[config.mk]
export PLATFORM = asap7
export DESIGN_NAME = seg_data_mux
export DESIGN_NICKNAME = d
export VERILOG_FILES = /design/src/rtl/seg_data_mux.sv
export SDC_FILE = /design/constraint.sdc
export NUM_CORES = 1
export LEC_CHECK = 0
export ABC_AREA = 1
export BUFFER_PORTS_ARGS = -buffer_cell BUFx2_ASAP7_75t_R
export CAP_MARGIN = 20
export CORE_UTILIZATION = 62
export CORNER = BC
export DETAILED_ROUTE_END_ITERATION = 8
export PLACE_DENSITY = 0.86
export RECOVER_POWER = 100
export SYNTH_ARGS = -nofsm -noshare
export SYNTH_HDL_FRONTEND = slang
export SYNTH_SLANG_ARGS = --single-unit
export TNS_END_PERCENT = 10
[constraint.sdc]
# times in ps, capacitances in fF
create_clock -name i_clk -period 288 [get_ports i_clk]
set_input_delay 28.8 -clock i_clk [delete_from_list [all_inputs] [get_ports i_clk]]
set_output_delay 28.8 -clock i_clk [all_outputs]
set_load 0.5 [all_outputs]
[src/rtl/seg_data_mux.sv]
// Segment data path for a 4-digit 7-segment display: takes a handshaked hex value,
// commits it at scan-frame boundaries, and drives decoded, blanked and blinking segments.
module seg_data_mux #(
  parameter int BLANK_CYCLES   = 2,
  parameter int BLINK_FRAMES   = 64,
  parameter bit SEG_ACTIVE_LOW = 1'b1
) (
  input  logic        i_clk,
  input  logic        i_rst,
  input  logic [1:0]  i_ctrl,
  input  logic [15:0] i_value,
  input  logic        i_valid,
  output logic        o_ready,
  input  logic [3:0]  i_dp,
  input  logic [3:0]  i_blink,
  input  logic        i_lz_en,
  output logic [6:0]  o_seg,
  output logic        o_dp
);

  localparam int BW = (BLANK_CYCLES > 0) ? $clog2(BLANK_CYCLES + 1) : 1;
  localparam int FW = (BLINK_FRAMES > 1) ? $clog2(BLINK_FRAMES) : 1;
  localparam logic [BW-1:0] BLANK_LOAD = BW'(BLANK_CYCLES);
  localparam logic [FW-1:0] FRAME_LAST = FW'(BLINK_FRAMES - 1);
  localparam logic [6:0]    SEG_OFF    = SEG_ACTIVE_LOW ? 7'h7F : 7'h00;

  logic [1:0]    ctrl_q;
  logic [BW-1:0] blank_cnt;
  logic [FW-1:0] frame_cnt;
  logic          blink_phase;
  logic [15:0]   pending;
  logic          pending_full;
  logic [15:0]   display;

  logic          digit_change;
  logic          boundary;
  logic          transfer;
  logic          pending_full_next;
  logic [3:0]    nibble;
  logic          lead_zero;
  logic [6:0]    seg_lit;
  logic          dp_lit;

  function automatic logic [6:0] hex7(input logic [3:0] n);
    case (n)
      4'h0: hex7 = 7'h3F;  4'h1: hex7 = 7'h06;  4'h2: hex7 = 7'h5B;  4'h3: hex7 = 7'h4F;
      4'h4: hex7 = 7'h66;  4'h5: hex7 = 7'h6D;  4'h6: hex7 = 7'h7D;  4'h7: hex7 = 7'h07;
      4'h8: hex7 = 7'h7F;  4'h9: hex7 = 7'h6F;  4'hA: hex7 = 7'h77;  4'hB: hex7 = 7'h7C;
      4'hC: hex7 = 7'h39;  4'hD: hex7 = 7'h5E;  4'hE: hex7 = 7'h79;  default: hex7 = 7'h71;
    endcase
  endfunction

  assign digit_change = (i_ctrl != ctrl_q);
  assign boundary     = (i_ctrl == 2'd0) && (ctrl_q == 2'd3);
  assign transfer     = i_valid && o_ready;

  // o_ready tracks the next pending state so it drops right after the transfer edge.
  always_comb begin
    pending_full_next = pending_full;
    if (boundary && pending_full) pending_full_next = 1'b0;
    else if (transfer)            pending_full_next = 1'b1;
  end

  // NOTE: every always_comb output gets a default first so no path can infer a latch.
  always_comb begin
    nibble    = display[{ctrl_q, 2'b00} +: 4];
    lead_zero = 1'b0;
    case (ctrl_q)
      2'd1:    lead_zero = (display[15:4]  == 12'h000);
      2'd2:    lead_zero = (display[15:8]  == 8'h00);
      2'd3:    lead_zero = (display[15:12] == 4'h0);
      default: lead_zero = 1'b0;
    endcase

    seg_lit = hex7(nibble);
    dp_lit  = i_dp[ctrl_q];
    if (i_lz_en && lead_zero) seg_lit = 7'h00;
    if (blink_phase && i_blink[ctrl_q]) begin
      seg_lit = 7'h00;
      dp_lit  = 1'b0;
    end
    if (blank_cnt != '0) begin
      seg_lit = 7'h00;
      dp_lit  = 1'b0;
    end
  end

  // NOTE: sequential state uses non-blocking assignments so every register samples pre-edge values.
  always_ff @(posedge i_clk) begin
    if (i_rst) begin
      ctrl_q       <= 2'd0;
      blank_cnt    <= '0;
      frame_cnt    <= '0;
      blink_phase  <= 1'b0;
      pending      <= 16'h0000;
      pending_full <= 1'b0;
      display      <= 16'h0000;
      o_ready      <= 1'b0;
      o_seg        <= SEG_OFF;
      o_dp         <= SEG_ACTIVE_LOW;
    end else begin
      if (digit_change) begin
        ctrl_q    <= i_ctrl;
        blank_cnt <= BLANK_LOAD;
      end else if (blank_cnt != '0) begin
        blank_cnt <= blank_cnt - 1'b1;
      end

      if (boundary) begin
        if (frame_cnt == FRAME_LAST) begin
          frame_cnt   <= '0;
          blink_phase <= ~blink_phase;
        end else begin
          frame_cnt <= frame_cnt + 1'b1;
        end
        if (pending_full) display <= pending;
      end

      if (transfer) pending <= i_value;
      pending_full <= pending_full_next;
      o_ready      <= ~pending_full_next;

      o_seg <= SEG_ACTIVE_LOW ? ~seg_lit : seg_lit;
      o_dp  <= SEG_ACTIVE_LOW ? ~dp_lit  : dp_lit;
    end
  end

endmodule

==> impl_metrics.tcl, run 1 <==
set metrics [dict create \
    outcome "complete, no violations" \
    worstMarginPinSlew_ps 114 \
    slew_headroom_pct 64.4 \
    die_w_um 9.90 \
    design_area_um2 43.4 \
    path_buf_inv 1 \
    fmax_mhz 4010 \
    setup_viol 0 \
    hold_start "i_value[11]" \
    fin_crit_sh_pct 86.6 \
    regToRegStartpoint "ctrl_q[1]" \
    diodes 0 \
    die_h_um 9.90 \
    cp.arrival_ps 282 \
    vias 2489 \
    hpwl_um 446 \
    synth_fp_nets 325 \
    initial_utilization_pct 65.3 \
    num_rows 28 \
    wl_um 563 \
    max_stage_delay_ps 68 \
    synth_seq_cells 53 \
    r2r_setup_slack_ps 39 \
    power.density_nw_per_um2 12400 \
    pwr-share-comb_pct 18.5 \
    worstSetupPathType "reg -> reg" \
    whs_path_depth 2 \
    viasPerCell 6.24 \
    cp-end-kind "register" \
    layout_common_cells "57 x BUFx2, 53 x DFFHQNx1, 32 x INVx1" \
    netlist_top_cells_area "DFFHQNx1 40%, AOI21x1 7.8%, AO21x1 7.0%, NAND2x1 5.2%, NOR2x1 5.2%" \
    cts_hold_buf 8 \
    layout.cells.most_common "BUFx2" \
    skew_ps 5.28 \
    portBuffers 38 \
    grt_util_all_layers_pct 7.60 \
    clkTransAtPathRegs_ps 37 \
    first_pass_iters 4 \
    grt_pass1_wl_um 1000 \
    hold_viol 0 \
    postRouteAntennaNets 0 \
    worst_ep_required_time_ps 320 \
    synth_top_cell_area_share_pct 40.0 \
    power_frac_clock_pct 25.5 \
    core-area_um2 59.2 \
    drt-initial-drc-count 30 \
    drv_slew 0 \
    ioPinCount 39 \
    rsz0062_at_grt "no" \
    period_needed_ps 249 \
    post_dp_cell_area_um2 41.9 \
    m3_length_um 276 \
    maxCapViolations 0 \
    fillers 319 \
    synthesis.area_um2 38.7 \
    power.switching_mw 0.153 \
    postSynth.asyncResetShare_pct 0 \
    drive_above_1_share_pct 33.8 \
    drc_errors 0 \
    place_ws_ps 63.5 \
    die-area_um2 98.0 \
    p_seq_share_pct 56.0 \
    p_int_mw 0.384 \
    finalSetupTns_ps 0 \
    place_congestion 0.551 \
    wl_per_cell_um 1.41 \
    synth_seq_area_share_pct 40.0 \
    regToRegEndpoint "o_seg[0]" \
    nets 372 \
    top_layer_used "M5" \
    synth-main-ff-cell "DFFHQNx1" \
    cts_tree "built" \
    ys_warn_count 1 \
    yosysUniqueCellTypes 28 \
    areaGrowthSynthToFinish_pct 12.3 \
    hp-class "in -> reg" \
    grt_overflow 0 \
    grt_max_degree 27 \
    cts_resized 0 \
    reg2reg_depth 7 \
    slowest_stage "DFFHQNx1" \
    whs_endpoint "pending[11]" \
    syn_avg_cell_area_um2 0.131 \
    clk-insertion-delay-late_ps 44 \
    root_buffer "BUFx2" \
    postCtsSetupRepairBufs 0 \
    sw_frac_of_total_pct 28.5 \
    p_leak_nw 25.6 \
    cts_sinks 53 \
    cts_buffers 5 \
    cp_max_fo 10 \
    crit_start "ctrl_q[1]" \
    wl_m2_um 230 \
    grt_pass1_vias 2336 \
    ir_drop_uv 3500 \
    cp_top_family "compound AO/OA/AOI/OAI gates" \
    wl_m4_um 42 \
    fin_ws_ps 38.5 \
    synth_cells 295 \
    critPathLaunchType "register" \
    cp_cell_sequence "INVx1 -> OAI21x1 -> OAI22x1 -> NAND2x2 -> AOI21x1 -> NAND2x1 -> NAND3x1" \
    htree_num_levels 2 \
    yosysTopAreaCell "DFFHQNx1" \
    clock_path_buffers 2 \
]
state kept, by name, indices dropped and copies added (netlist names):
| register | flops |
|---|---|
| pending | 16 |
| blank_cnt | 2 |
| o_ready | 1 |
| pending_full | 1 |
| display | 16 |
| ctrl_q | 2 |
| o_seg | 7 |
| blink_phase | 1 |
| frame_cnt | 6 |
| o_dp | 1 |
cells by family (layout without fill, tap and decap cells):
| kind of cell | count (synthesis) | in the layout | share of synthesized area, % |
|---|---|---|---|
| compound gates | 105 | 105 | 28.8 |
| buf+inv | 50 | 98 | 8.63 |
| flops | 53 | 53 | 40.0 |
| simple gates | 87 | 87 | 22.6 |
power groups by stage:
stage / clock, mW / combinational [mW] / sequential, mW
after floorplan: 0 / 0.0834 / 0.309
after global placement: 0 / 0.0954 / 0.312
after detailed placement: 0 / 0.0963 / 0.312
after CTS: 0.137 / 0.0989 / 0.301
after global routing: 0.144 / 0.105 / 0.302
final: 0.137 / 0.0996 / 0.301
worst reg2reg max path, stage delays in order, from the launching register on:
cell	delay [ps]
DFFHQNx1	68
INVx1	55
OAI21x1	25
OAI22x1	33
NAND2x2	18
AOI21x1	17
NAND2x1	11
NAND3x1	12
synth_stat cells, types with 2 or more instances:
master and n:
AO21x1 31, NAND2x2 3, INVx1 30, AND3x1 11
DFFHQNx1 53, BUFx6f 2, NOR2x1 23, OAI22x1 2
AOI21x1 26, NOR2x2 9, OA211x2 10, NAND3x1 4
NAND2x1 23, OA21x2 19, OAI21x1 16, BUFx12f 2
AND4x1 2, BUFx2 9, INVx2 4, AND2x2 8
stage by stage:
step	hold slack [ps]	std cells	power, mW	util, %
2_1_floorplan	31.0	295	0.392	-
3_3_place_gp	35.7	379	0.407	70.8
3_5_place_dp	35.8	379	0.408	70.8
4_1_cts	2.64	395	0.537	73.0
5_1_grt	0.112	399	0.551	73.3
6_report	2.23	399	0.538	73.3
routing by layer:
layer	global-route usage, %	up-vias
M1	-	1070
M2	17.0	1312
M3	15.2	92
M4	2.98	15
M5	1.94	0
M6	0	0
M7	0	-
final cells by class:
type                            instances  area [um^2]  area share, %
Multi-Input combinational cell        192         19.9           45.8
Sequential cell                        53         15.5           35.6
Timing Repair Buffer                   54         4.02           9.27
Inverter                               36         1.72           3.96
Tap cell                               56         1.63           3.76
Clock buffer                            7        0.598           1.38
Clock inverter                          1        0.117          0.269
worst max-delay path by stage:
| stage | to | cells past startpoint |
|---|---|---|
| 5_1_grt | o_seg[1] | 9 |
| 6_report | o_seg[0] | 7 |
| 3_5_place_dp | o_seg[1] | 9 |
| 4_1_cts | o_seg[1] | 9 |
| 2_1_floorplan | o_seg[2] | 8 |
| 3_3_place_gp | o_seg[1] | 9 |
No activity file was read; power rests on OpenSTA's default activity.
==> run 2: changes to the inputs <==
--- a/config.mk
+++ b/config.mk
@@ -6,13 +6,14 @@
 export NUM_CORES = 1
 export LEC_CHECK = 0
 export ABC_AREA = 1
-export BUFFER_PORTS_ARGS = -buffer_cell BUFx2_ASAP7_75t_R
+export BUFFER_PORTS_ARGS = -buffer_cell BUFx4_ASAP7_75t_R
 export CAP_MARGIN = 20
 export CORE_UTILIZATION = 62
 export CORNER = BC
 export DETAILED_ROUTE_END_ITERATION = 8
 export PLACE_DENSITY = 0.86
 export RECOVER_POWER = 100
+export SETUP_SLACK_MARGIN = 15.0
 export SYNTH_ARGS = -nofsm -noshare
 export SYNTH_HDL_FRONTEND = slang
 export SYNTH_SLANG_ARGS = --single-unit
==> impl_metrics.tcl, run 2 (same netlist as run 1, synthesis figures left out) <==
set metrics [dict create \
    drive_above_1_share_pct 31.0 \
    viasPerCell 6.23 \
    ioPinCount 39 \
    fmax_mhz 3860 \
    core-area_um2 59.2 \
    layout.cells.most_common "DFFHQNx1" \
    fin_ws_ps 28.9 \
    wl_per_cell_um 1.45 \
    root_buffer "BUFx2" \
    hold_viol 0 \
    grt_pass1_vias 2328 \
    nets 361 \
    slew_headroom_pct 55.0 \
    maxCapViolations 0 \
    power.switching_mw 0.150 \
    grt_pass1_wl_um 966 \
    power.density_nw_per_um2 14000 \
    initial_utilization_pct 65.3 \
    period_needed_ps 259 \
    worstSetupPathType "reg -> reg" \
    fin_crit_sh_pct 90.0 \
    portBuffers 38 \
    place_congestion 0.523 \
    cp.arrival_ps 291 \
    power_frac_clock_pct 34.3 \
    p_leak_nw 27.0 \
    areaGrowthSynthToFinish_pct 14.0 \
    postCtsSetupRepairBufs 0 \
    htree_num_levels 2 \
    grt_max_degree 27 \
    pwr-share-comb_pct 16.8 \
    outcome "complete, no violations" \
    clk-insertion-delay-late_ps 43 \
    p_int_mw 0.466 \
    dpl.cell_count 378 \
    wl_um 562 \
    finalSetupTns_ps 0 \
    design_area_um2 44.1 \
    skew_ps 4.18 \
    hp-class "in -> reg" \
    rsz0062_at_grt "no" \
    grt_util_all_layers_pct 7.39 \
    ir_drop_uv 3820 \
    cts_sinks 53 \
    cp-end-kind "register" \
    cts_buffers 5 \
    vias 2417 \
    layout_common_cells "53 x DFFHQNx1, 37 x BUFx4, 31 x INVx1, 31 x AO21x1" \
    place_ws_ps 36.1 \
    postRouteAntennaNets 0 \
    cp_max_fo 13 \
    worst_ep_required_time_ps 320 \
    first_pass_iters 4 \
    drv_slew 0 \
    diodes 0 \
    drt-initial-drc-count 33 \
    p_seq_share_pct 48.9 \
    num_rows 28 \
    die-area_um2 98.0 \
    die_w_um 9.90 \
    clkTransAtPathRegs_ps 35 \
    grt_overflow 0 \
    largestRegisters "display: 16 flops, pending: 16 flops, o_seg: 7 flops" \
    post_dp_cell_area_um2 42.9 \
    fin_hold_ws_ps 2.37 \
    setup_viol 0 \
    cts_tree "built" \
    sw_frac_of_total_pct 24.3 \
    worstMarginPinSlew_ps 144 \
    critPathLaunchType "register" \
    final_cells 388 \
    clock_path_buffers 2 \
    drc_errors 0 \
    die_h_um 9.90 \
    hpwl_um 438 \
]
run 2: cell count changes in the layout (fill, tap and decap cells not counted), moves of 2 or more:
cell,change
NOR2x1,+3
BUFx2,-45
BUFx24,+2
NOR2x2,-3
BUFx4,+37
BUFx4f,-2
run 2: layer usage:
layer	part of all wire (%)	track usage [%]	vias to the layer above	routed length (um)
M1	-	-	1048	-
M2	42	16.8	1268	236
M3	48	14.6	87	268
M4	7.3	2.69	14	41
M5	2.7	2.02	0	15
M6	0	0	0	0
M7	0	0	-	0
run 2: cell type report:
cell class                      count  area (um^2)
Tap cell                           56         1.63
Timing Repair Buffer               43         4.21
Multi-Input combinational cell    192         19.7
Clock buffer                        8         1.31
Sequential cell                    53         15.5
Inverter                           36         1.76
Fill cell                         315         15.1
run 2: worst paths after layout:
path	from	endpoint	slack, ps	cells past startpoint
worst max register to register	ctrl_q[0]	o_seg[0]	29	8
worst min-delay path	i_ctrl[1]	ctrl_q[1]	2	2
worst min register to register	pending[13]	pending[13]	37	1
worst max-delay path	ctrl_q[0]	o_seg[0]	29	8
run 2: repair_timing:
| item | 4_1_cts | 5_1_grt |
|---|---|---|
| hold buffers | 0 | 2 |
| gates resized for setup | 0 | 0 |
| endpoints found under the hold margin | 0 | 2 |
run 2: stage by stage:
step	util, %	power [mW]
6_report	74.5	0.616
2_1_floorplan	-	0.392
4_1_cts	74.7	0.619
3_3_place_gp	72.4	0.416
3_5_place_dp	72.4	0.417
5_1_grt	74.5	0.631
run 2: power groups by stage:
| stage | logic [mW] | clock network, mW | registers (mW) |
|---|---|---|---|
| after floorplan | 0.0834 | 0 | 0.309 |
| after global placement | 0.104 | 0 | 0.312 |
| after detailed placement | 0.105 | 0 | 0.312 |
| after CTS | 0.105 | 0.213 | 0.302 |
| after global routing | 0.109 | 0.220 | 0.302 |
| final | 0.104 | 0.211 | 0.302 |
run 2: worst max-delay path, cell delays in order (launching register included):
cell and delay (ps):
DFFHQNx1 84, BUFx2 39, OAI21x1 13, NOR2x1 10, NOR2x1 27, INVx1 29, AOI21x1 19, NAND2x1 10
NAND3x1 13
==> run 3: changes to the inputs <==
--- a/config.mk
+++ b/config.mk
@@ -5,7 +5,6 @@
 export SDC_FILE = /design/constraint.sdc
 export NUM_CORES = 1
 export LEC_CHECK = 0
-export ABC_AREA = 1
 export BUFFER_PORTS_ARGS = -buffer_cell BUFx4_ASAP7_75t_R
 export CAP_MARGIN = 20
 export CORE_UTILIZATION = 62
==> impl_metrics.tcl, run 3 <==
set metrics [dict create \
    clkTransAtPathRegs_ps 34 \
    synth_cells 270 \
    skew_ps 4.16 \
    synth_fp_nets 300 \
    hold_viol 0 \
    synth_seq_cells 53 \
    postCtsSetupRepairBufs 0 \
    cts_hold_buf 1 \
    largestRegisters "display: 16 flops, pending: 16 flops, o_seg: 7 flops" \
    rsz0062_at_grt "no" \
    critPathLaunchType "register" \
    fmax_mhz 3900 \
    synthTopCellsByCount "53 x DFFHQNx1, 40 x OA211x2, 39 x NAND2x1" \
    ioPinCount 39 \
    synthesis.area_um2 36.9 \
    drv_slew 0 \
    synthSimpleGateAreaFrac_pct 21.5 \
    areaGrowthSynthToFinish_pct 16.5 \
    cts_buffers 5 \
    fillers 296 \
    wl_per_cell_um 1.50 \
    drt-initial-drc-count 72 \
    die_h_um 9.72 \
    drc_errors 0 \
    die_w_um 9.72 \
    synth_seq_area_share_pct 41.8 \
    yosysMostFrequentCell "DFFHQNx1" \
    maxCapViolations 0 \
    hp-class "in -> reg" \
    initial_utilization_pct 63.7 \
    cts_tree "built" \
    postSynth.asyncResetShare_pct 0 \
    power.density_nw_per_um2 14100 \
    die-area_um2 94.5 \
    place_ws_ps 59.7 \
    diodes 0 \
    first_pass_iters 2 \
    synthAdderAreaFrac_pct 0.355 \
    viasPerCell 6.78 \
    finalSetupTns_ps 0 \
    worstMarginPinSlew_ps 174 \
    setup_viol 0 \
    cp-end-kind "register" \
    p_leak_nw 27.7 \
    outcome "complete, no violations" \
    drive_above_1_share_pct 42.5 \
    wl_um 545 \
    cts_resized 0 \
    synth-compound-area-share_pct 27.3 \
    synth_top_cell_area_share_pct 41.8 \
    worstSetupPathType "reg -> reg" \
    root_buffer "BUFx2" \
    cp_max_fo 15 \
    synth_comb_area_leader "compound AO/OA/AOI/OAI gates" \
    htree_num_levels 2 \
    cts_sinks 53 \
    worst_ep_required_time_ps 323 \
    grt_pass1_wl_um 939 \
    ir_drop_uv 3700 \
    synth-xor-area-share_pct 2.17 \
    nets 337 \
    hpwl_um 417 \
    vias 2467 \
    grt_max_degree 44 \
    core-area_um2 58.0 \
    synth-main-ff-cell "DFFHQNx1" \
    ys_warn_count 1 \
    fin_ws_ps 31.4 \
    grt_overflow 0 \
    netlist_top_cells_area "DFFHQNx1 42%, OA211x2 13%, NAND2x1 9.2%, AO211x2 5.1%, AND2x2 4.3%" \
    slew_headroom_pct 45.7 \
    num_rows 28 \
    grt_util_all_layers_pct 7.40 \
    clk-insertion-delay-late_ps 44 \
    cp.arrival_ps 291 \
    postRouteAntennaNets 0 \
    layout.cells.most_common "DFFHQNx1" \
    grt_pass1_vias 2284 \
    place_congestion 0.582 \
    layout_common_cells "53 x DFFHQNx1, 40 x OA211x2, 39 x NAND2x1" \
    period_needed_ps 257 \
    clock_path_buffers 2 \
    fin_crit_sh_pct 89.1 \
    syn_avg_cell_area_um2 0.137 \
    portBuffers 38 \
    yosysTopAreaCell "DFFHQNx1" \
    yosysUniqueCellTypes 27 \
]
==> run 3: final cells by class <==
type	instances	area (um^2)	area share [%]
Multi-Input combinational cell	172	19.0	44.1
Sequential cell	53	15.5	35.9
Timing Repair Buffer	43	4.26	9.89
Tap cell	56	1.63	3.80
Inverter	32	1.41	3.29
Clock buffer	8	1.31	3.05
==> run 3: kinds of logic (layout without fill, tap and decap cells) <==
| group | count (synthesis) | in the layout |
|---|---|---|
| XOR/XNOR | 5 | 5 |
| flip-flops | 53 | 53 |
| buffers and inverters | 45 | 83 |
| AND/OR/NAND/NOR | 89 | 89 |
| AO/OA/AOI/OAI | 77 | 77 |
| adder cells (fa/ha/maj) | 1 | 1 |
==> run 3: per-layer routing <==
metal  wire length [um]  up-vias  global-route usage [%]
M7                    0        -                       0
M6                    0        0                       0
M5                   18        0                    2.68
M4                   38       21                    2.57
M3                  262      113                    14.7
M2                  225     1317                    16.1
M1                    -     1016                       -
==> run 3: critical path, stage by stage, from the launching register on <==
cell and delay, ps:
DFFHQNx1 51, BUFx3 28, INVx1 43, AO211x2 46
AND4x1 37, AO21x1 19, AO211x2 20
==> run 3: final timing paths <==
check                             startpoint            to  slack [ps]  cells after the start
worst max-delay path               ctrl_q[0]      o_seg[1]          31                      6
worst min-delay path               i_ctrl[1]     ctrl_q[1]           3                      2
worst min register to register  blank_cnt[0]  blank_cnt[0]          43                      1
worst max register to register     ctrl_q[0]      o_seg[1]          31                      6
==> run 3: where the power goes <==
part	internal, mW	switching, mW	total, mW	leakage, nW
clock	0.121	0.0907	0.212	1.17
sequential	0.293	0.00768	0.301	8.43
combinational	0.0532	0.0393	0.0926	18.1
total	0.467	0.138	0.605	27.7
==> run 3: stage by stage <==
step | hold WS, ps | std cells | instance area (um^2) | power [mW] | util (%)
after detailed placement | 40.8 | 355 | 41.7 | 0.404 | 71.9
final | 3.01 | 364 | 43.0 | 0.605 | 74.2
after CTS | 2.61 | 364 | 43.1 | 0.605 | 74.3
after floorplan | 25.1 | 270 | 36.9 | 0.377 | -
after global placement | 40.9 | 355 | 41.7 | 0.403 | 71.9
after global routing | 1.11 | 364 | 43.0 | 0.617 | 74.2
